<file path="src/rtl/stopwatch_pkg.sv">
// Shared stopwatch types: lap snapshot word layout, recall FSM states, default depth.
package stopwatch_pkg;

  localparam int LAP_DEPTH_DEF = 8;

  // Snapshot layout {min, sec_tens, sec_ones, ms_tens, ms_ones}
  localparam int LAP_W        = 17;
  localparam int MS_ONES_LSB  = 0;
  localparam int MS_TENS_LSB  = 4;
  localparam int SEC_ONES_LSB = 8;
  localparam int SEC_TENS_LSB = 12;
  localparam int MIN_BIT      = 16;

  typedef logic [LAP_W-1:0] lap_word_t;

  typedef enum logic {
    ST_LIVE   = 1'b0,
    ST_RECALL = 1'b1
  } state_e;

  function automatic lap_word_t pack_lap(input logic min, input logic [3:0] sec_tens,
                                         input logic [3:0] sec_ones, input logic [3:0] ms_tens,
                                         input logic [3:0] ms_ones);
    return {min, sec_tens, sec_ones, ms_tens, ms_ones};
  endfunction

endpackage

</file>
<file path="src/rtl/lap_buffer.sv">
// Circular lap store: write/pointer/count bookkeeping and the full-buffer policy.
// LAP_OVERWRITE_EN: when defined, a capture into a full buffer replaces the oldest lap.
module lap_buffer
  import stopwatch_pkg::*;
#(
  parameter int LAP_DEPTH = LAP_DEPTH_DEF,
  localparam int PW = $clog2(LAP_DEPTH),
  localparam int CW = $clog2(LAP_DEPTH + 1)
) (
  input  logic          clk,
  input  logic          reset,
  input  logic          clear,
  input  logic          wr_en,
  input  lap_word_t     wr_data,
  input  logic [PW-1:0] rd_off,
  output lap_word_t     rd_data,
  output logic [CW-1:0] count,
  output logic          full,
  output logic          reject
);

  lap_word_t     mem_q [LAP_DEPTH];
  lap_word_t     mem_d [LAP_DEPTH];
  logic [PW-1:0] wr_ptr_q, wr_ptr_d;
  logic [PW-1:0] rd_base_q, rd_base_d;
  logic [CW-1:0] count_q, count_d;
  logic          full_q, full_d;
  logic          reject_q, reject_d;

  always_comb begin
    mem_d     = mem_q;
    wr_ptr_d  = wr_ptr_q;
    rd_base_d = rd_base_q;
    count_d   = count_q;
    reject_d  = 1'b0;
    if (clear) begin
      wr_ptr_d  = '0;
      rd_base_d = '0;
      count_d   = '0;
    end else if (wr_en) begin
      if (!full_q) begin
        mem_d[wr_ptr_q] = wr_data;
        wr_ptr_d        = wr_ptr_q + PW'(1);
        count_d         = count_q + CW'(1);
      end else begin
`ifdef LAP_OVERWRITE_EN
        // When full, wr_ptr sits on the oldest entry, so the base moves past it.
        mem_d[wr_ptr_q] = wr_data;
        wr_ptr_d        = wr_ptr_q + PW'(1);
        rd_base_d       = rd_base_q + PW'(1);
`else
        reject_d = 1'b1;
`endif
      end
    end
    full_d = (count_d == CW'(LAP_DEPTH));
  end

  always_ff @(posedge clk) begin
    if (reset) begin
      for (int i = 0; i < LAP_DEPTH; i++) mem_q[i] <= '0;
      wr_ptr_q  <= '0;
      rd_base_q <= '0;
      count_q   <= '0;
      full_q    <= 1'b0;
      reject_q  <= 1'b0;
    end else begin
      mem_q     <= mem_d;
      wr_ptr_q  <= wr_ptr_d;
      rd_base_q <= rd_base_d;
      count_q   <= count_d;
      full_q    <= full_d;
      reject_q  <= reject_d;
    end
  end

  // Pointer width wraps modulo LAP_DEPTH for free.
  assign rd_data = mem_q[rd_base_q + rd_off];
  assign count   = count_q;
  assign full    = full_q;
  assign reject  = reject_q;

endmodule

</file>
<file path="src/rtl/lap_recall_ctrl.sv">
// Lap capture and display-source scheduler: LIVE/RECALL FSM, selection and output registers.
// LAP_OVERWRITE_EN selects the full-buffer policy inside lap_buffer.
module lap_recall_ctrl
  import stopwatch_pkg::*;
#(
  parameter int LAP_DEPTH = LAP_DEPTH_DEF
) (
  input  logic                             clk,
  input  logic                             reset,
  input  logic                             lap_pulse,
  input  logic                             recall_pulse,
  input  logic                             clear_pulse,
  input  logic                             timer_running,
  input  logic [3:0]                       live_ms_tens,
  input  logic [3:0]                       live_ms_ones,
  input  logic [3:0]                       live_sec_tens,
  input  logic [3:0]                       live_sec_ones,
  input  logic                             live_min,
  output logic [3:0]                       disp_ms_tens,
  output logic [3:0]                       disp_ms_ones,
  output logic [3:0]                       disp_sec_tens,
  output logic [3:0]                       disp_sec_ones,
  output logic                             disp_min,
  output logic                             recall_mode,
  output logic [3:0]                       lap_index,
  output logic [$clog2(LAP_DEPTH+1)-1:0]   lap_count,
  output logic                             buf_full,
  output logic                             lap_reject
);

  localparam int PW = $clog2(LAP_DEPTH);
  localparam int CW = $clog2(LAP_DEPTH + 1);

  state_e        state_q, state_d;
  logic [PW-1:0] sel_q, sel_d;
  lap_word_t     disp_q, disp_d;
  logic          recall_mode_q, recall_mode_d;
  logic [3:0]    lap_index_q, lap_index_d;

  lap_word_t     live_word, rd_data;
  logic [CW-1:0] cnt;

  assign live_word = pack_lap(live_min, live_sec_tens, live_sec_ones, live_ms_tens, live_ms_ones);

  lap_buffer #(.LAP_DEPTH(LAP_DEPTH)) u_buf (
    .clk     (clk),
    .reset   (reset),
    .clear   (clear_pulse),
    .wr_en   (lap_pulse & timer_running),
    .wr_data (live_word),
    .rd_off  (sel_d),
    .rd_data (rd_data),
    .count   (cnt),
    .full    (buf_full),
    .reject  (lap_reject)
  );

  // cnt is the pre-capture count, so a same-cycle lap does not extend the recall walk.
  always_comb begin
    state_d = state_q;
    sel_d   = sel_q;
    if (clear_pulse) begin
      state_d = ST_LIVE;
      sel_d   = '0;
    end else if (recall_pulse) begin
      if (state_q == ST_LIVE) begin
        if (cnt != '0) begin
          state_d = ST_RECALL;
          sel_d   = '0;
        end
      end else if (sel_q == PW'(cnt - CW'(1))) begin
        state_d = ST_LIVE;
        sel_d   = '0;
      end else begin
        sel_d = sel_q + PW'(1);
      end
    end
    recall_mode_d = (state_d == ST_RECALL);
    lap_index_d   = recall_mode_d ? 4'(sel_d) + 4'd1 : 4'd0;
    disp_d        = recall_mode_d ? rd_data : live_word;
  end

  always_ff @(posedge clk) begin
    if (reset) begin
      state_q       <= ST_LIVE;
      sel_q         <= '0;
      disp_q        <= '0;
      recall_mode_q <= 1'b0;
      lap_index_q   <= '0;
    end else begin
      state_q       <= state_d;
      sel_q         <= sel_d;
      disp_q        <= disp_d;
      recall_mode_q <= recall_mode_d;
      lap_index_q   <= lap_index_d;
    end
  end

  assign disp_ms_ones  = disp_q[MS_ONES_LSB +: 4];
  assign disp_ms_tens  = disp_q[MS_TENS_LSB +: 4];
  assign disp_sec_ones = disp_q[SEC_ONES_LSB +: 4];
  assign disp_sec_tens = disp_q[SEC_TENS_LSB +: 4];
  assign disp_min      = disp_q[MIN_BIT];
  assign recall_mode   = recall_mode_q;
  assign lap_index     = lap_index_q;
  assign lap_count     = cnt;

endmodule

</file>
<file path="config.mk">
export PLATFORM = asap7
export DESIGN_NAME = lap_recall_ctrl
export DESIGN_NICKNAME = d
export VERILOG_FILES = /design/src/rtl/stopwatch_pkg.sv /design/src/rtl/lap_buffer.sv /design/src/rtl/lap_recall_ctrl.sv
export SDC_FILE = /design/constraint.sdc
export NUM_CORES = 1
export LEC_CHECK = 0
export ABC_AREA = 1
export BUFFER_PORTS_ARGS = -buffer_cell BUFx4_ASAP7_75t_R
export CAP_MARGIN = 20
export CORE_MARGIN = 1
export CORE_UTILIZATION = 55
export CORNER = TC
export DETAILED_ROUTE_END_ITERATION = 12
export GPL_ROUTABILITY_DRIVEN = 0
export PLACE_DENSITY = 0.75
export RECOVER_POWER = 50
export SETUP_SLACK_MARGIN = 10.0
export SYNTH_ARGS = -nofsm -noshare
export SYNTH_HDL_FRONTEND = slang
export SYNTH_HIERARCHICAL = 1
export SYNTH_MINIMUM_KEEP_SIZE = 0
export SYNTH_SLANG_ARGS = --single-unit
</file>
<file path="constraint.sdc">
# times in ps, capacitances in fF
create_clock -name clk -period 480 [get_ports clk]
set_input_delay 0 -clock clk [delete_from_list [all_inputs] [get_ports clk]]
set_output_delay 0 -clock clk [all_outputs]
set_load 0.5 [all_outputs]
</file>
<file path="asap7_excerpts/config.mk">
# Excerpt of asap7/config.mk
# A value set with ?= is a default, which the design's own settings replace.
export DONT_USE_CELLS          = *x1p*_ASAP7* *xp*_ASAP7*
export DONT_USE_CELLS          += SDF* ICG*
export IO_PLACER_H             ?= M4
export IO_PLACER_V             ?= M5
export MIN_ROUTING_LAYER       ?= M2
export MIN_CLK_ROUTING_LAYER   ?= M4
export MAX_ROUTING_LAYER       ?= M7
</file>
<file path="asap7_excerpts/tech.lef">
# Excerpt of asap7/lef/asap7_tech_1x_201209.lef
LAYER M1
  TYPE ROUTING ;
  DIRECTION VERTICAL ;
  PITCH 0.036 ;
  WIDTH 0.018 ;
END M1
LAYER M2
  TYPE ROUTING ;
  DIRECTION HORIZONTAL ;
  WIDTH 0.018 ;
  PITCH 0.045 0.036 ;
END M2
LAYER M3
  TYPE ROUTING ;
  DIRECTION VERTICAL ;
  PITCH 0.036 ;
  WIDTH 0.018 ;
END M3
LAYER M4
  TYPE ROUTING ;
  DIRECTION HORIZONTAL ;
  PITCH 0.048 ;
  WIDTH 0.024 ;
END M4
LAYER M5
  TYPE ROUTING ;
  DIRECTION VERTICAL ;
  PITCH 0.048 ;
  WIDTH 0.024 ;
END M5
LAYER M6
  TYPE ROUTING ;
  DIRECTION HORIZONTAL ;
  PITCH 0.064 ;
  WIDTH 0.032 ;
END M6
LAYER M7
  TYPE ROUTING ;
  DIRECTION VERTICAL ;
  PITCH 0.064 ;
  WIDTH 0.032 ;
  TYPE ROUTING ;
  DIRECTION VERTICAL ;
END M7
# Excerpt of asap7/lef/asap7sc7p5t_28_R_1x_220121a.lef
SITE asap7sc7p5t
  CLASS CORE ;
  SIZE 0.054 BY 0.270 ;
END asap7sc7p5t
</file>
<file path="asap7_excerpts/setRC.tcl">
# Excerpt of asap7/setRC.tcl
# Resistance in kohm and capacitance in fF, per um of wire. Final timing uses extracted values instead.
set_layer_rc -layer M2 -resistance 4.62311E-02 -capacitance 1.84542E-01
set_layer_rc -layer M3 -resistance 3.63251E-02 -capacitance 1.53955E-01
set_layer_rc -layer M4 -resistance 2.03083E-02 -capacitance 1.89434E-01
set_layer_rc -layer M5 -resistance 1.93005E-02 -capacitance 1.71593E-01
set_layer_rc -layer M6 -resistance 1.18619E-02 -capacitance 1.76146E-01
set_layer_rc -layer M7 -resistance 1.25311E-02 -capacitance 1.47030E-01
set_wire_rc -signal -resistance 3.23151E-02 -capacitance 1.73323E-01
set_wire_rc -clock -resistance 5.13971E-02 -capacitance 1.44549E-01
</file>
<file path="asap7_excerpts/cells.lib">
/* Parts of the Liberty data used for synthesis and timing (excerpt, values as in the source).
   Cells: for some kinds of gate, the type with the most instances after synthesis of the first run.
   Some cells of the worst setup path after layout of the first run are included. Delay tables are
   given for some arcs of that path. Where several tables fit an arc's edges, the slowest sets its
   delay; tables that set no delay on this path are left out. Units and nominal conditions, the same
   in each file, are given once. Other cells, attributes and tables are omitted. */
/* asap7/lib/NLDM/asap7sc7p5t_AO_RVT_TT_nldm_211120.lib.gz */
library (asap7sc7p5t_AO_RVT_TT_nldm_211120) {
  delay_model : table_lookup;
  capacitive_load_unit (1,ff);
  leakage_power_unit : "1pW";
  time_unit : "1ps";
  voltage_unit : "1V";
  input_threshold_pct_fall : 50;
  input_threshold_pct_rise : 50;
  nom_temperature : 25;
  nom_voltage : 0.7;
  output_threshold_pct_fall : 50;
  output_threshold_pct_rise : 50;
  slew_lower_threshold_pct_fall : 10;
  slew_lower_threshold_pct_rise : 10;
  slew_upper_threshold_pct_fall : 90;
  slew_upper_threshold_pct_rise : 90;
  operating_conditions (PVT_0P7V_25C) {
    process : 1;
    temperature : 25;
    voltage : 0.7;
  }
  lu_table_template (delay_template_7x7_x1) {
    variable_1 : input_net_transition;
    variable_2 : total_output_net_capacitance;
  }
  cell (AOI21x1_ASAP7_75t_R) {
    area : 0.11664;
    leakage_power () {
      value : 126.959;
    }
    pin (Y) {
      direction : output;
      function : "(!A1 * !B) + (!A2 * !B)";
      timing () {
        related_pin : "A1";
        timing_sense : negative_unate;
        timing_type : combinational;
        cell_rise (delay_template_7x7_x1) {
          index_1 ("5, 10, 20, 40, 80, 160, 320");
          index_2 ("0.36, 0.72, 1.44, 2.88, 5.76, 11.52, 23.04");
          values ( \
            "8.22399, 9.76198, 12.7172, 18.4167, 29.631, 51.928, 96.4664", \
            "9.4793, 11.0027, 13.9756, 19.7324, 31.0021, 53.3398, 97.9314", \
            "11.3523, 13.1862, 16.4899, 22.2574, 33.635, 56.0495, 100.545", \
            "14.0244, 16.2676, 20.1967, 27.066, 38.7575, 61.2457, 105.968", \
            "17.652, 20.5983, 25.655, 34.1031, 48.176, 71.9546, 116.575", \
            "22.6712, 26.352, 33.1994, 44.1674, 61.6613, 90.2957, 138.16", \
            "30.0148, 35.0415, 43.6457, 58.3242, 81.2766, 117.094, 175.025" \
          );
        }
      }
    }
    pin (A1) {
      direction : input;
      capacitance : 1.11252;
      rise_capacitance : 1.09883;
      fall_capacitance : 1.11252;
    }
    pin (A2) {
      direction : input;
      capacitance : 0.963289;
      rise_capacitance : 0.963289;
      fall_capacitance : 0.962465;
    }
    pin (B) {
      direction : input;
      capacitance : 1.13437;
      rise_capacitance : 1.13437;
      fall_capacitance : 1.1324;
    }
  }
}
/* asap7/lib/NLDM/asap7sc7p5t_INVBUF_RVT_TT_nldm_220122.lib.gz */
library (asap7sc7p5t_INVBUF_RVT_TT_nldm_211120) {
  lu_table_template (delay_template_7x7_x1) {
    variable_1 : input_net_transition;
    variable_2 : total_output_net_capacitance;
  }
  cell (INVx1_ASAP7_75t_R) {
    area : 0.04374;
    pin (Y) {
      direction : output;
      function : "!A";
      timing () {
        related_pin : "A";
        timing_sense : negative_unate;
        timing_type : combinational;
        cell_rise (delay_template_7x7_x1) {
          index_1 ("5, 10, 20, 40, 80, 160, 320");
          index_2 ("0.72, 1.44, 2.88, 5.76, 11.52, 23.04, 46.08");
          values ( \
            "6.90715, 9.84125, 15.5755, 26.9756, 49.6911, 95.0852, 185.841", \
            "8.69936, 11.6159, 17.3129, 28.738, 51.4415, 96.774, 187.526", \
            "11.5932, 15.2686, 21.1646, 32.4575, 55.0418, 100.506, 191.151", \
            "15.6899, 20.6986, 28.2361, 39.9619, 62.513, 107.798, 198.791", \
            "21.0838, 28.1233, 38.7407, 54.3196, 77.9532, 123.03, 213.516", \
            "28.5652, 38.3047, 53.061, 74.7708, 106.1, 154.007, 243.749", \
            "38.8422, 52.0426, 72.259, 102.852, 146.785, 210.057, 305.864" \
          );
        }
      }
    }
    pin (A) {
      direction : input;
      capacitance : 0.619928;
      rise_capacitance : 0.619928;
      fall_capacitance : 0.619647;
    }
  }
}
/* asap7/lib/NLDM/asap7sc7p5t_OA_RVT_TT_nldm_211120.lib.gz */
library (asap7sc7p5t_OA_RVT_TT_nldm_211120) {
  lu_table_template (delay_template_7x7_x1) {
    variable_1 : input_net_transition;
    variable_2 : total_output_net_capacitance;
  }
  cell (OA21x2_ASAP7_75t_R) {
    area : 0.10206;
    pin (Y) {
      direction : output;
      function : "(A1 * B) + (A2 * B)";
      timing () {
        related_pin : "B";
        timing_sense : positive_unate;
        timing_type : combinational;
        when : "(A1 * !A2)";
        cell_rise (delay_template_7x7_x1) {
          index_1 ("5, 10, 20, 40, 80, 160, 320");
          index_2 ("1.44, 2.88, 5.76, 11.52, 23.04, 46.08, 92.16");
          values ( \
            "21.7928, 25.4705, 31.8497, 43.6419, 66.6094, 112.272, 203.448", \
            "22.9436, 26.6196, 33.0126, 44.8115, 67.7867, 113.45, 204.626", \
            "25.2324, 28.9025, 35.2839, 47.0827, 70.0692, 115.737, 206.917", \
            "29.2952, 33.0099, 39.4472, 51.2875, 74.2873, 119.955, 211.137", \
            "35.3927, 39.2085, 45.718, 57.6294, 80.7269, 126.425, 217.599", \
            "43.9124, 47.909, 54.5765, 66.5786, 89.7647, 135.739, 226.766", \
            "55.1543, 59.5648, 66.5564, 78.8002, 101.9, 147.681, 239.123" \
          );
        }
      }
    }
    pin (A1) {
      direction : input;
      capacitance : 0.554684;
      rise_capacitance : 0.547145;
      fall_capacitance : 0.554684;
    }
    pin (A2) {
      direction : input;
      capacitance : 0.584891;
      rise_capacitance : 0.583924;
      fall_capacitance : 0.584891;
    }
    pin (B) {
      direction : input;
      capacitance : 0.572654;
      rise_capacitance : 0.572654;
      fall_capacitance : 0.565111;
    }
  }
}
/* asap7/lib/NLDM/asap7sc7p5t_SEQ_RVT_TT_nldm_220123.lib */
library (asap7sc7p5t_SEQ_RVT_TT_nldm_220123) {
  cell (DFFHQNx1_ASAP7_75t_R) {
    area : 0.2916;
    leakage_power () {
      value : 229.737;
    }
    pin (QN) {
      direction : output;
      function : "IQN";
    }
    pin (CLK) {
      direction : input;
      capacitance : 0.474736;
      rise_capacitance : 0.474467;
      fall_capacitance : 0.474736;
    }
    pin (D) {
      direction : input;
      capacitance : 0.558822;
      rise_capacitance : 0.558822;
      fall_capacitance : 0.555706;
    }
    ff (IQN,IQNN) {
      clocked_on : "CLK";
      next_state : "!D";
    }
  }
}
/* asap7/lib/NLDM/asap7sc7p5t_SIMPLE_RVT_TT_nldm_211120.lib.gz */
library (asap7sc7p5t_SIMPLE_RVT_TT_nldm_211120) {
  cell (NAND3x1_ASAP7_75t_R) {
    area : 0.16038;
    leakage_power () {
      value : 116.986;
    }
    pin (Y) {
      direction : output;
      function : "(!A) + (!B) + (!C)";
    }
    pin (A) {
      direction : input;
      capacitance : 1.29358;
      rise_capacitance : 1.29249;
      fall_capacitance : 1.29358;
    }
    pin (B) {
      direction : input;
      capacitance : 1.26033;
      rise_capacitance : 1.26033;
      fall_capacitance : 1.20717;
    }
    pin (C) {
      direction : input;
      capacitance : 1.208;
      rise_capacitance : 1.208;
      fall_capacitance : 1.14982;
    }
  }
}
</file>
# Use of the excerpt's cells after synthesis of the first run
[synth_cell_usage]
columns = ["cell_type", "n", "area_um2"]
rows = [
  ["AOI21x1", 213, 24.844],
  ["DFFHQNx1", 170, 49.572],
  ["NAND3x1", 137, 21.972],
  ["INVx1", 45, 1.968],
  ["OA21x2", 35, 3.572],
  ["types not in the excerpt (22)", 450, 42.282],
  ["total", 1050, 144.211],
]

# Slew, load and delay along the final worst setup path of the first run
# Loads are pin plus wire capacitance. Wire resistance can move a delay away from a plain table lookup.
[layout_launch]
kind = "flip-flop to flip-flop"
launch_clk_at_ps = 85.5
[layout_path_arcs]
columns = ["cell_type", "arc", "edge_in_out", "input_wire_delay_ps", "in_slew_ps", "fanout", "output_load_fF", "cell_delay_ps"]
rows = [
  ["DFFHQNx1", "CLK->QN", "rise->fall", 0.0, 18.6, 3, 3.49, 66.0],
  ["INVx2", "A->Y", "fall->rise", 0.2, 39.7, 6, 5.93, 27.9],
  ["NOR2x1", "A->Y", "rise->fall", 0.2, 34.2, 2, 2.23, 23.5],
  ["AOI21x1", "A1->Y", "fall->rise", 0.1, 25.4, 2, 1.75, 18.8],
  ["NOR2x1", "B->Y", "rise->fall", 0.1, 23.4, 3, 3.04, 21.3],
  ["INVx1", "A->Y", "fall->rise", 0.5, 28.1, 1, 1.05, 15.2],
  ["NOR2x1", "B->Y", "rise->fall", 0.0, 16.9, 1, 1.15, 12.6],
  ["AOI21x1", "B->Y", "fall->rise", 0.0, 26.0, 3, 3.27, 27.0],
  ["NOR2x1", "B->Y", "rise->fall", 0.2, 37.4, 3, 3.13, 26.2],
  ["BUFx3", "A->Y", "fall->fall", 0.2, 29.8, 27, 26.35, 50.8],
  ["AO21x1", "A2->Y", "fall->fall", 6.3, 72.3, 1, 1.36, 36.6],
  ["AOI21x1", "B->Y", "fall->rise", 0.1, 15.7, 1, 1.21, 15.6],
  ["OAI21x1", "A1->Y", "rise->fall", 0.1, 23.4, 1, 1.20, 12.6],
  ["NAND2x1", "A->Y", "fall->rise", 0.1, 34.0, 1, 0.72, 19.6],
  ["OA21x2", "A2->Y", "rise->rise", 0.1, 19.1, 1, 0.65, 22.7],
  ["OA21x2", "B->Y", "rise->rise", 0.0, 11.9, 1, 0.61, 21.3],
]
[layout_capture]
arrival_ps = 511.4
required_time_ps = 550.9
slack_ps = 39.4

==> implementation parameters, run 1 <==
Parameter                              Value

Routing
  Number of nets still failing antenna checks after routing ... 0
  Post-Route WL ... around 2700 um
  Routed wire length on M4 ... 190 um
  Vias after detailed routing ... 9457
  Drt wl/cell ... 2.24 um
  Initial DRC Count ... 166
  Average via count per standard cell ... 7.86
  Total DRC errors in the routed layout ... 0
  M3 wire len ... 1340 um
  WL M2 ... ~1100 um
  Number of search-and-repair iterations in the first detailed-routing pass ... 3

CTS
  Worst skew pair latency ... between 80 and 90 ps
  CTS HTree Levels ... 4
  Clock tree from TritonCTS ... built
  Root buf cell ... BUFx4_ASAP7_75t_R
  Clock buffer depth ... 2
  Post-CTS setup buffers ... 0
  Number of buffers added by the clock tree synthesis step ... 17
  TritonCTS sink count ... 170
  Clk pin slew, worst setup/hold paths ... ~19 ps

STA
  Worst Tran Pin Value ... around 430 ps
  Post-layout min period ... 441 ps
  Setup repair after global routing missed its margin ... false
  Worst-case headroom to the max-slew limit ... -0.350
  Final setup vio count ... 0
  Post-route fraction of the period consumed by the critical path ... 0.918
  Final Hold Vio Count ... 0
  Highest Clock Rate ... approximately 2.3 GHz
  Worst Slack Setup Final ... 39.4 ps
  Pins Over Slew Limit ... between 100 and 150
  Clock Skew ... roughly 6.4 ps
  Hold WS ... 4.33 ps
  Setup TNS after final layout ... 0 ps

Die
  IO Pins ... 51
  Die Area ... 331 sq um
  FP Rows ... 59
  Overall die width ... 18.2 um
  Core region area ... 257 sq um
  Chip Height ... 18.2 um
  Initial cell density of the core ... 0.561

Outcome
  Failing checks ... max-slew violations
  Run status ... finished with violations

Yosys
  Post-synth top area share ... 0.344
  Post-synthesis area per instance ... 0.137 sq um
  Cell variety after synth ... 27
  Yosys synthesis warning count ... 33
  FF+latch count, synth ... between 150 and 200
  Sequential share of the synthesized area ... 0.344
  Most used DFF post-synth ... DFFHQNx1_ASAP7_75t_R
  FFs w/ async S/R, synth ... 0
  Number of nets produced by synthesis ... 1073
  Mapped Cells ... 1050
  Netlist area before placement ... 144 sq um
  Cell type with the highest aggregate area in the netlist ... DFFHQNx1_ASAP7_75t_R
  Top-count cell post-synth ... AOI21x1_ASAP7_75t_R
  Top cells by instance count after synthesis ... AOI21x1_ASAP7_75t_R (213), AO21x1_ASAP7_75t_R (207), DFFHQNx1_ASAP7_75t_R (170)
  Top cells by area, synth ... DFFHQNx1_ASAP7_75t_R (34%), AOI21x1_ASAP7_75t_R (17%), NAND3x1_ASAP7_75t_R (15%), AO21x1_ASAP7_75t_R (13%), BUFx2_ASAP7_75t_R (4.1%)

Layout
  Filler Cell Count ... 1306
  Layout cell share with drive strength beyond 1 ... 0.199
  Sequential cell area in the final layout ... 49.6 sq um
  Number of inserted diodes ... 0
  Post-layout nets ... 1096
  Layout-stage area growth over the synthesis result ... 5.88%
  Total area of multi-input combinational cells ... 80.8 sq um

Worst setup path
  CP Data Required Time ... 551 ps
  End of the worst register-to-register path ... disp_q[6]
  Startpoint type of the worst setup path ... register
  Peak fanout along the critical path ... 27
  Cells on worst reg2reg path ... 15
  Path type of the worst setup path ... reg -> reg
  Crit end category ... register
  Data arrival, critical path ... 511 ps
  Beginning of the worst register-to-register path ... u_buf/count[1]
  R2r setup slk ... 39 ps

Pwr
  Static Leak ... approximately 140 nW
  Power per cell area ... 5670 nW/um^2
  Max IR drop VDD ... 0.00309 V

Flow run
  Count of max-cap constraint violations ... 0

GRT
  Largest net degree at the start of global routing ... 83
  Wire length of the first global-routing pass ... 4310 um
  Total routing usage reported by global routing ... 0.100
  Vias in the first global route ... between 8000 and 9000
  Remaining Overflow, GRT ... 0

Placement
  Minimum setup slack after placement ... 27.3 ps
  Post-DP HPWL ... 1560 um
  Count of buffers inserted at the top-level ports ... 50

Hold path
  Tightest Hold Check Type ... in -> reg
  Number of cells on the worst hold path ... 4
  Start point of the worst min-delay path ... live_ms_ones[3]
  WHS Endpoint ... disp_q[3]
[through the flow]
step           instances   util  power [mW]  area [sq um]
3_3_place_gp        1120  0.559       0.505           144
5_1_grt             1203  0.594       0.881           153
4_1_cts             1203  0.595       0.867           153
3_5_place_dp        1120  0.559       0.505           144
2_1_floorplan       1050      -       0.495           144
6_report            1203  0.594       0.866           153
[worst max-delay path, stage by stage (launching register included)]
cell	delay, ps
DFFHQNx1_ASAP7_75t_R	66
INVx2_ASAP7_75t_R	28
NOR2x1_ASAP7_75t_R	23
AOI21x1_ASAP7_75t_R	19
NOR2x1_ASAP7_75t_R	21
INVx1_ASAP7_75t_R	15
NOR2x1_ASAP7_75t_R	13
AOI21x1_ASAP7_75t_R	27
NOR2x1_ASAP7_75t_R	26
BUFx3_ASAP7_75t_R	51
AO21x1_ASAP7_75t_R	37
AOI21x1_ASAP7_75t_R	16
OAI21x1_ASAP7_75t_R	13
NAND2x1_ASAP7_75t_R	20
OA21x2_ASAP7_75t_R	23
OA21x2_ASAP7_75t_R	21
[cell type report]
type	instances	share of cell area
well taps	118	0.0225
flip-flops and latches	170	0.325
clock inverters	7	0.00411
repair buffers	125	0.0748
inverters	48	0.0145
multi-input cells	711	0.529
clock buffers	24	0.0304
[cells by family (layout without fill, tap and decap cells)]
family	Yosys count	in the layout	share of synthesized area
AO/OA/AOI/OAI	497	497	0.357
XOR/XNOR	5	5	0.00576
buffers and inverters	169	204	0.0952
flip-flops	170	170	0.344
AND/OR/NAND/NOR	209	209	0.198
[metal layers]
metal | up-vias | global-route usage | part of all wire
M3 | 398 | 0.203 | 0.50
M2 | 5335 | 0.242 | 0.41
M7 | - | 0 | 0
M1 | 3674 | - | -
M5 | 0 | 0.0222 | 0.017
M6 | 0 | 0 | 0
M4 | 50 | 0.0196 | 0.071
[timing repair]
action	4_1_cts	5_1_grt
endpoints found under the hold margin	167	0
endpoints found under the setup margin	0	6
hold buffers	52	0
gates resized for setup	0	2
[registers in the layout, summed over array words and instances (netlist names)]
name            flops
u_buf/wr_ptr_q      3
u_buf/mem_q       136
u_buf/count         4
recall_mode         1
disp_q             17
lap_index           4
u_buf/reject        1
u_buf/full          1
sel_q               3
[placed cells by master, fill, tap and decap left out]
| master | instances |
|---|---|
| AND2x2_ASAP7_75t_R | 12 |
| AND3x1_ASAP7_75t_R | 5 |
| AO21x1_ASAP7_75t_R | 207 |
| AOI21x1_ASAP7_75t_R | 213 |
| AOI221x1_ASAP7_75t_R | 1 |
| BUFx10_ASAP7_75t_R | 18 |
| BUFx2_ASAP7_75t_R | 55 |
| BUFx24_ASAP7_75t_R | 1 |
| BUFx3_ASAP7_75t_R | 12 |
| BUFx4_ASAP7_75t_R | 50 |
| BUFx4f_ASAP7_75t_R | 3 |
| BUFx5_ASAP7_75t_R | 1 |
| BUFx6f_ASAP7_75t_R | 9 |
| DFFHQNx1_ASAP7_75t_R | 170 |
| INVx1_ASAP7_75t_R | 42 |
| INVx2_ASAP7_75t_R | 5 |
| INVx3_ASAP7_75t_R | 3 |
| INVx4_ASAP7_75t_R | 1 |
| INVx5_ASAP7_75t_R | 4 |
| NAND2x1_ASAP7_75t_R | 27 |
| NAND2x2_ASAP7_75t_R | 1 |
| NAND3x1_ASAP7_75t_R | 137 |
| NOR2x1_ASAP7_75t_R | 24 |
| NOR2x2_ASAP7_75t_R | 2 |
| OA21x2_ASAP7_75t_R | 35 |
| OAI21x1_ASAP7_75t_R | 41 |
| OR2x2_ASAP7_75t_R | 1 |
| XOR2x1_ASAP7_75t_R | 2 |
| XOR2x2_ASAP7_75t_R | 3 |
[worst max path at each step]
stage	from	endpoint	slack [ps]	cells after the start
3_5_place_dp	u_buf/count[1]	disp_q[6]	27	15
2_1_floorplan	u_buf/count[1]	disp_q[5]	47	16
3_3_place_gp	u_buf/count[1]	disp_q[9]	34	15
4_1_cts	u_buf/count[1]	disp_q[6]	26	15
6_report	u_buf/count[1]	disp_q[6]	39	15
5_1_grt	u_buf/count[0]	disp_q[11]	21	15
[power by group]
| part | switching [mW] | internal (mW) |
|---|---|---|
| combinational | 0.0435 | 0.0265 |
| sequential | 0.00219 | 0.425 |
| clock | 0.164 | 0.204 |
Power figures use the tool's default switching activity.
==> run 2, diff against run 1 <==
Settings changed: BUFFER_PORTS_ARGS -buffer_cell BUFx4_ASAP7_75t_R to not set, DONT_BUFFER_PORTS set to 1, PLACE_DENSITY 0.75 to 0.73.
==> implementation parameters, run 2 (synthesized netlist as in run 1, its figures left out) <==
Parameter                              Value

Outcome
  Run status ... finished with violations (unchanged)
  Failing checks ... max-capacitance violations, max-slew violations (was max-slew violations)

CTS
  Post-CTS setup buffers ... 0 (unchanged)
  Clk pin slew, worst setup/hold paths ... 18 ps (was 19 ps)
  Root buf cell ... BUFx4_ASAP7_75t_R (unchanged)
  Number of buffers added by the clock tree synthesis step ... 17 (unchanged)
  CTS HTree Levels ... 4 (unchanged)
  Clock tree from TritonCTS ... built (unchanged)
  Worst skew pair latency ... 86 ps (about the same)
  Clock buffer depth ... 2 (unchanged)
  TritonCTS sink count ... 170 (unchanged)

Die
  FP Rows ... 59 (unchanged)
  IO Pins ... 51 (unchanged)
  Die Area ... 331 sq um (unchanged)
  Chip Height ... 18.2 um (unchanged)
  Overall die width ... 18.2 um (unchanged)
  Initial cell density of the core ... 0.561 (unchanged)
  Core region area ... 257 sq um (unchanged)

Layout
  Commonest cells after routing, fill and taps aside ... AOI21x1_ASAP7_75t_R (213), AO21x1_ASAP7_75t_R (207), DFFHQNx1_ASAP7_75t_R (170) (unchanged)
  Post-layout nets ... 1082 (was 1096)
  Number of inserted diodes ... 0 (unchanged)
  Layout cell share with drive strength beyond 1 ... 0.189 (was 0.199)
  Commonest non-fill, non-tap cell in the layout ... AOI21x1_ASAP7_75t_R (unchanged)
  Biggest regs ... u_buf/mem_q x136, disp_q x17 (unchanged)
  Max FFs per register ... 136 (unchanged)
  Utilization after layout ... 0.588 (was 0.594)
  Register with the highest flop count ... u_buf/mem_q (unchanged)
  Layout Cell Area excl Fill ... 151 sq um (was 153 sq um)
  Layout-stage area growth over the synthesis result ... 4.87% (was 5.88%)

Worst setup path
  Crit end category ... register (unchanged)
  Cells on worst reg2reg path ... 6 (was 15)
  Path type of the worst setup path ... reg -> reg (unchanged)
  Startpoint type of the worst setup path ... register (unchanged)
  Launch point of the worst path ... u_buf/full (was u_buf/count[1])
  End of the worst register-to-register path ... u_buf/mem_q[76] (was disp_q[6])
  R2r setup slk ... 28 ps (was 39 ps)
  Peak fanout along the critical path ... 53 (was 27)
  Data arrival, critical path ... 514 ps (was 511 ps)
  CP Data Required Time ... 542 ps (was 551 ps)
  Beginning of the worst register-to-register path ... u_buf/full (was u_buf/count[1])

Flow run
  Count of max-cap constraint violations ... 1 (was 0)

Routing
  Post-Route WL ... 2690 um (about the same)
  Number of nets still failing antenna checks after routing ... 0 (unchanged)
  Average via count per standard cell ... 7.92 (was 7.86)
  WL M2 ... 1110 um (unchanged)
  Drt wl/cell ... 2.26 um (was 2.24 um)
  Number of search-and-repair iterations in the first detailed-routing pass ... 4 (was 3)
  M3 wire len ... 1350 um (was 1340 um)
  Total DRC errors in the routed layout ... 0 (unchanged)
  Initial DRC Count ... 219 (was 166)
  Vias after detailed routing ... 9428 (was 9457)
  Routed wire length on M4 ... 179 um (was 190 um)
  Highest routed layer ... M5 (unchanged)

STA
  Pins Over Slew Limit ... 178 (was 123)
  Hold WS ... 4.06 ps (was 4.33 ps)
  Clock Skew ... 5.91 ps (was 6.39 ps)
  Worst Tran Pin Value ... 673 ps (was 432 ps)
  Post-route fraction of the period consumed by the critical path ... 0.941 (was 0.918)
  Final Hold Vio Count ... 0 (unchanged)
  Setup repair after global routing missed its margin ... false (unchanged)
  Post-layout min period ... 452 ps (was 441 ps)
  Worst-case headroom to the max-slew limit ... -1.10 (was -0.350)
  Setup TNS after final layout ... 0 ps (unchanged)
  Highest Clock Rate ... 2.21 GHz (was 2.27 GHz)
  Final setup vio count ... 0 (unchanged)

GRT
  Total routing usage reported by global routing ... 0.101 (was 0.100)
  Wire length of the first global-routing pass ... 4390 um (was 4310 um)
  Remaining Overflow, GRT ... 0 (unchanged)
  Vias in the first global route ... 8844 (was 8696)
  Largest net degree at the start of global routing ... 142 (was 83)

Pwr
  Max IR drop VDD ... 0.00383 V (was 0.00309 V)
  Overall Power ... 0.894 mW (was 0.866 mW)
  Static Leak ... 133 nW (was 137 nW)
  Power per cell area ... 5910 nW/um^2 (was 5670 nW/um^2)

Placement
  Instance area after placement ... 138 sq um (was 144 sq um)
  Count of buffers inserted at the top-level ports ... 0 (was 50)
  Post-DP HPWL ... 1500 um (was 1560 um)

Hold path
  Number of cells on the worst hold path ... 6 (was 4)
  WHS Endpoint ... u_buf/reject (was disp_q[3])
  Tightest Hold Check Type ... in -> reg (unchanged)
  Start point of the worst min-delay path ... timer_running (was live_ms_ones[3])
[run 2: area by class of cell]
cell class                      instances  area [sq um]
Fill cell                            1287           106
Multi-Input combinational cell        711          80.8
Sequential cell                       170          49.6
Timing Repair Buffer                  111          8.92
Clock buffer                           24          5.10
Tap cell                              118          3.44
Inverter                               48          2.22
Clock inverter                          8          1.20
[run 2: layer usage]
metal / up-vias / GRT usage
M5: 0 / 0.0171
M3: 435 / 0.210
M1: 3647 / -
M4: 45 / 0.0200
M2: 5301 / 0.243
M6: 0 / 0
M7: - / 0
[run 2: worst max path at each step]
| stage | to | slack [ps] |
|---|---|---|
| finish | u_buf/mem_q[76] | 28 |
| global route | disp_q[5] | 15 |
| floorplan | disp_q[5] | 47 |
| CTS | disp_q[10] | 26 |
| global placement | disp_q[10] | 31 |
| detailed placement | disp_q[5] | 23 |
[run 2: timing repair]
item | CTS | global route
hold endpoints to repair | 170 | 1
endpoints found under the setup margin | 0 | 17
hold buffers | 92 | 1
[run 2: power by group]
part / switching [mW] / internal [mW] / leakage [nW]
logic: 0.0427 / 0.0222 / 87.0
registers: 0.00248 / 0.424 / 37.4
clock network: 0.172 / 0.231 / 8.61
total: 0.217 / 0.677 / 133
[run 2: per-stage QoR]
stage          std cells  setup WS [ps]
4_1_cts             1189           25.5
3_3_place_gp        1065           30.5
5_1_grt             1190           14.5
3_5_place_dp        1065           22.6
6_report            1190           28.2
2_1_floorplan       1050           46.6
[run 2: worst max-delay path, cell delays in order (launching register included)]
cell	delay, ps
DFFHQNx1_ASAP7_75t_R	66
NAND2x1_ASAP7_75t_R	42
NOR2x2_ASAP7_75t_R	25
AND2x2_ASAP7_75t_R	69
BUFx2_ASAP7_75t_R	123
AO21x1_ASAP7_75t_R	57
AOI21x1_ASAP7_75t_R	13
==> run 3, diff against run 2 <==
Settings changed: REMOVE_ABC_BUFFERS set to 1.
==> implementation parameters, run 3 (synthesized netlist as in run 1, its figures left out) <==
Parameter                              Value

STA
  Worst Tran Pin Value ... 684 ps (was 673 ps)
  Post-layout min period ... 444 ps (was 452 ps)
  Final Hold Vio Count ... 0 (unchanged)
  Setup repair after global routing missed its margin ... false (unchanged)
  Setup TNS after final layout ... 0 ps (unchanged)
  Pins Over Slew Limit ... 142 (was 178)
  Post-route fraction of the period consumed by the critical path ... 0.925 (was 0.941)
  Highest Clock Rate ... 2.25 GHz (was 2.21 GHz)
  Worst-case headroom to the max-slew limit ... -1.14 (was -1.10)
  Final setup vio count ... 0 (unchanged)
  Clock Skew ... 6.05 ps (was 5.91 ps)

Outcome
  Run status ... finished with violations (unchanged)
  Failing checks ... max-capacitance violations, max-slew violations (unchanged)

Worst setup path
  Startpoint type of the worst setup path ... register (unchanged)
  Crit end category ... register (unchanged)
  Family of cells with the greatest summed delay on the critical path ... compound AO/OA/AOI/OAI gates (was simple AND/OR/NAND/NOR gates)
  Peak fanout along the critical path ... 70 (was 53)
  Beginning of the worst register-to-register path ... u_buf/count[1] (was u_buf/full)
  Data arrival, critical path ... 516 ps (was 514 ps)
  Path type of the worst setup path ... reg -> reg (unchanged)
  Cells traversed along the worst timing path ... INVx2 > NOR2x1 > AOI21x1 > NOR2x1 > INVx1 > NOR2x1 > AOI21x1 > NOR2x1 > BUFx10 > AO21x1 > AOI21x1 > OAI21x1 > NAND2x1 > OA21x2 > OA21x2 (was NAND2x1 > NOR2x2 > AND2x2 > BUFx2 > AO21x1 > AOI21x1)
  Launch point of the worst path ... u_buf/count[1] (was u_buf/full)
  Longest individual stage delay on the worst path ... 66 ps (was 123 ps)
  Highest-delay cell along the critical path ... DFFHQNx1_ASAP7_75t_R (was BUFx2_ASAP7_75t_R)
  Number of buffers and inverters on the critical path ... 3 (was 1)
  CP Data Required Time ... 552 ps (was 542 ps)
  Critical path's most frequent cell ... NOR2x1_ASAP7_75t_R

CTS
  Clock tree from TritonCTS ... built (unchanged)
  Clk pin slew, worst setup/hold paths ... 17 ps (was 18 ps)
  Root buf cell ... BUFx4_ASAP7_75t_R (unchanged)
  Clock buffer depth ... 2 (unchanged)
  Worst skew pair latency ... 85 ps (was 86 ps)
  TritonCTS sink count ... 170 (unchanged)
  CTS HTree Levels ... 4 (unchanged)
  Post-CTS setup buffers ... 0 (unchanged)
  Number of buffers added by the clock tree synthesis step ... 17 (unchanged)

Pwr
  Static Leak ... 136 nW (was 133 nW)
  Max IR drop VDD ... 0.00250 V (was 0.00383 V)
  Overall Power ... 0.937 mW (was 0.894 mW)
  Power per cell area ... 6130 nW/um^2 (was 5910 nW/um^2)

Die
  Die Area ... 331 sq um (unchanged)
  Initial cell density of the core ... 0.561 (unchanged)
  Core region area ... 257 sq um (unchanged)
  FP Rows ... 59 (unchanged)
  Chip Height ... 18.2 um (unchanged)
  IO Pins ... 51 (unchanged)
  Overall die width ... 18.2 um (unchanged)

Routing
  Total DRC errors in the routed layout ... 0 (unchanged)
  Initial DRC Count ... 203 (was 219)
  Drt wl/cell ... 2.20 um (was 2.26 um)
  Vias after detailed routing ... 9364 (was 9428)
  Number of search-and-repair iterations in the first detailed-routing pass ... 4 (unchanged)
  Post-Route WL ... 2660 um (was 2690 um)
  Average via count per standard cell ... 7.76 (was 7.92)
  Number of nets still failing antenna checks after routing ... 0 (unchanged)

Flow run
  Count of max-cap constraint violations ... 1 (unchanged)

Hold path
  Start point of the worst min-delay path ... clear_pulse (was timer_running)
  Tightest Hold Check Type ... in -> reg (unchanged)

Placement
  Post-DP HPWL ... 1420 um (was 1500 um)
  Count of buffers inserted at the top-level ports ... 0 (unchanged)

Layout
  Commonest non-fill, non-tap cell in the layout ... AOI21x1_ASAP7_75t_R (unchanged)
  Post-layout nets ... 1100 (was 1082)
  Filler Cell Count ... 1354 (was 1287)
  Number of inserted diodes ... 0 (unchanged)
  Biggest regs ... u_buf/mem_q x136, disp_q x17 (unchanged)
  Layout-stage area growth over the synthesis result ... 5.93% (was 4.87%)
  Layout cell share with drive strength beyond 1 ... 0.201 (was 0.189)
  Register with the highest flop count ... u_buf/mem_q (unchanged)
  Commonest cells after routing, fill and taps aside ... AOI21x1_ASAP7_75t_R (213), AO21x1_ASAP7_75t_R (207), DFFHQNx1_ASAP7_75t_R (170) (unchanged)
  Max FFs per register ... 136 (unchanged)

GRT
  Wire length of the first global-routing pass ... 4290 um (was 4390 um)
  Remaining Overflow, GRT ... 0 (unchanged)
  Vias in the first global route ... 8730 (was 8844)
  Largest net degree at the start of global routing ... 142 (unchanged)
  Total routing usage reported by global routing ... 0.0992 (was 0.101)
run 3: changes by cell type in the layout (fill, tap and decap cells not counted), sizes merged:
cell     previous run  this run
BUF               135       154
CKINVDC             2         0
run 3: worst min-delay path, stage by stage:
cell                delay, ps
BUFx2_ASAP7_75t_R          13
BUFx2_ASAP7_75t_R          23
BUFx2_ASAP7_75t_R          27
NOR2x1_ASAP7_75t_R         17
AND3x1_ASAP7_75t_R         19
run 3: layout make-up:
type                    instances  area, sq um  area share
flip-flops and latches        170         49.6       0.324
clock buffers                  25         5.99      0.0392
repair buffers                129         10.2      0.0666
clock inverters                 6        0.642     0.00420
inverters                      48         2.22      0.0145
multi-input cells             711         80.7       0.528
well taps                     118         3.44      0.0225
run 3: worst paths after layout:
kind	to	cells after the start	slack, ps
max	disp_q[13]	15	36
min reg2reg	u_buf/mem_q[55]	2	65
max reg2reg	disp_q[13]	15	36
min	u_buf/wr_ptr_q[1]	5	2
run 3: timing repair:
item,4_1_cts,5_1_grt
hold buffers,106,0
endpoints found under the setup margin,0,16
hold endpoints to repair,170,0
run 3: per-stage QoR:
stage	util	cells	hold slack [ps]	worst slack, ps	instance area (sq um)
3_5_place_dp	0.540	1070	5.81	25.4	139
6_report	0.594	1207	2.49	35.9	153
3_3_place_gp	0.540	1070	6.65	30.9	139
2_1_floorplan	-	929	-5.29	-467	133
4_1_cts	0.596	1207	1.34	24.1	153
5_1_grt	0.594	1207	1.85	18.1	153
run 3: report_power, final:
part | total [mW] | switching [mW] | internal (mW)
registers | 0.427 | 0.00228 | 0.424
clock network | 0.445 | 0.172 | 0.273
logic | 0.0652 | 0.0424 | 0.0227
run 3: metal layers:
| metal | GRT usage | wire length [um] | vias to the layer above |
|---|---|---|---|
| M7 | 0 | 0 | - |
| M6 | 0 | 0 | 0 |
| M5 | 0.0177 | 36 | 0 |
| M4 | 0.0197 | 168 | 39 |
| M3 | 0.203 | 1320 | 370 |
| M2 | 0.241 | 1140 | 5272 |
| M1 | - | - | 3683 |
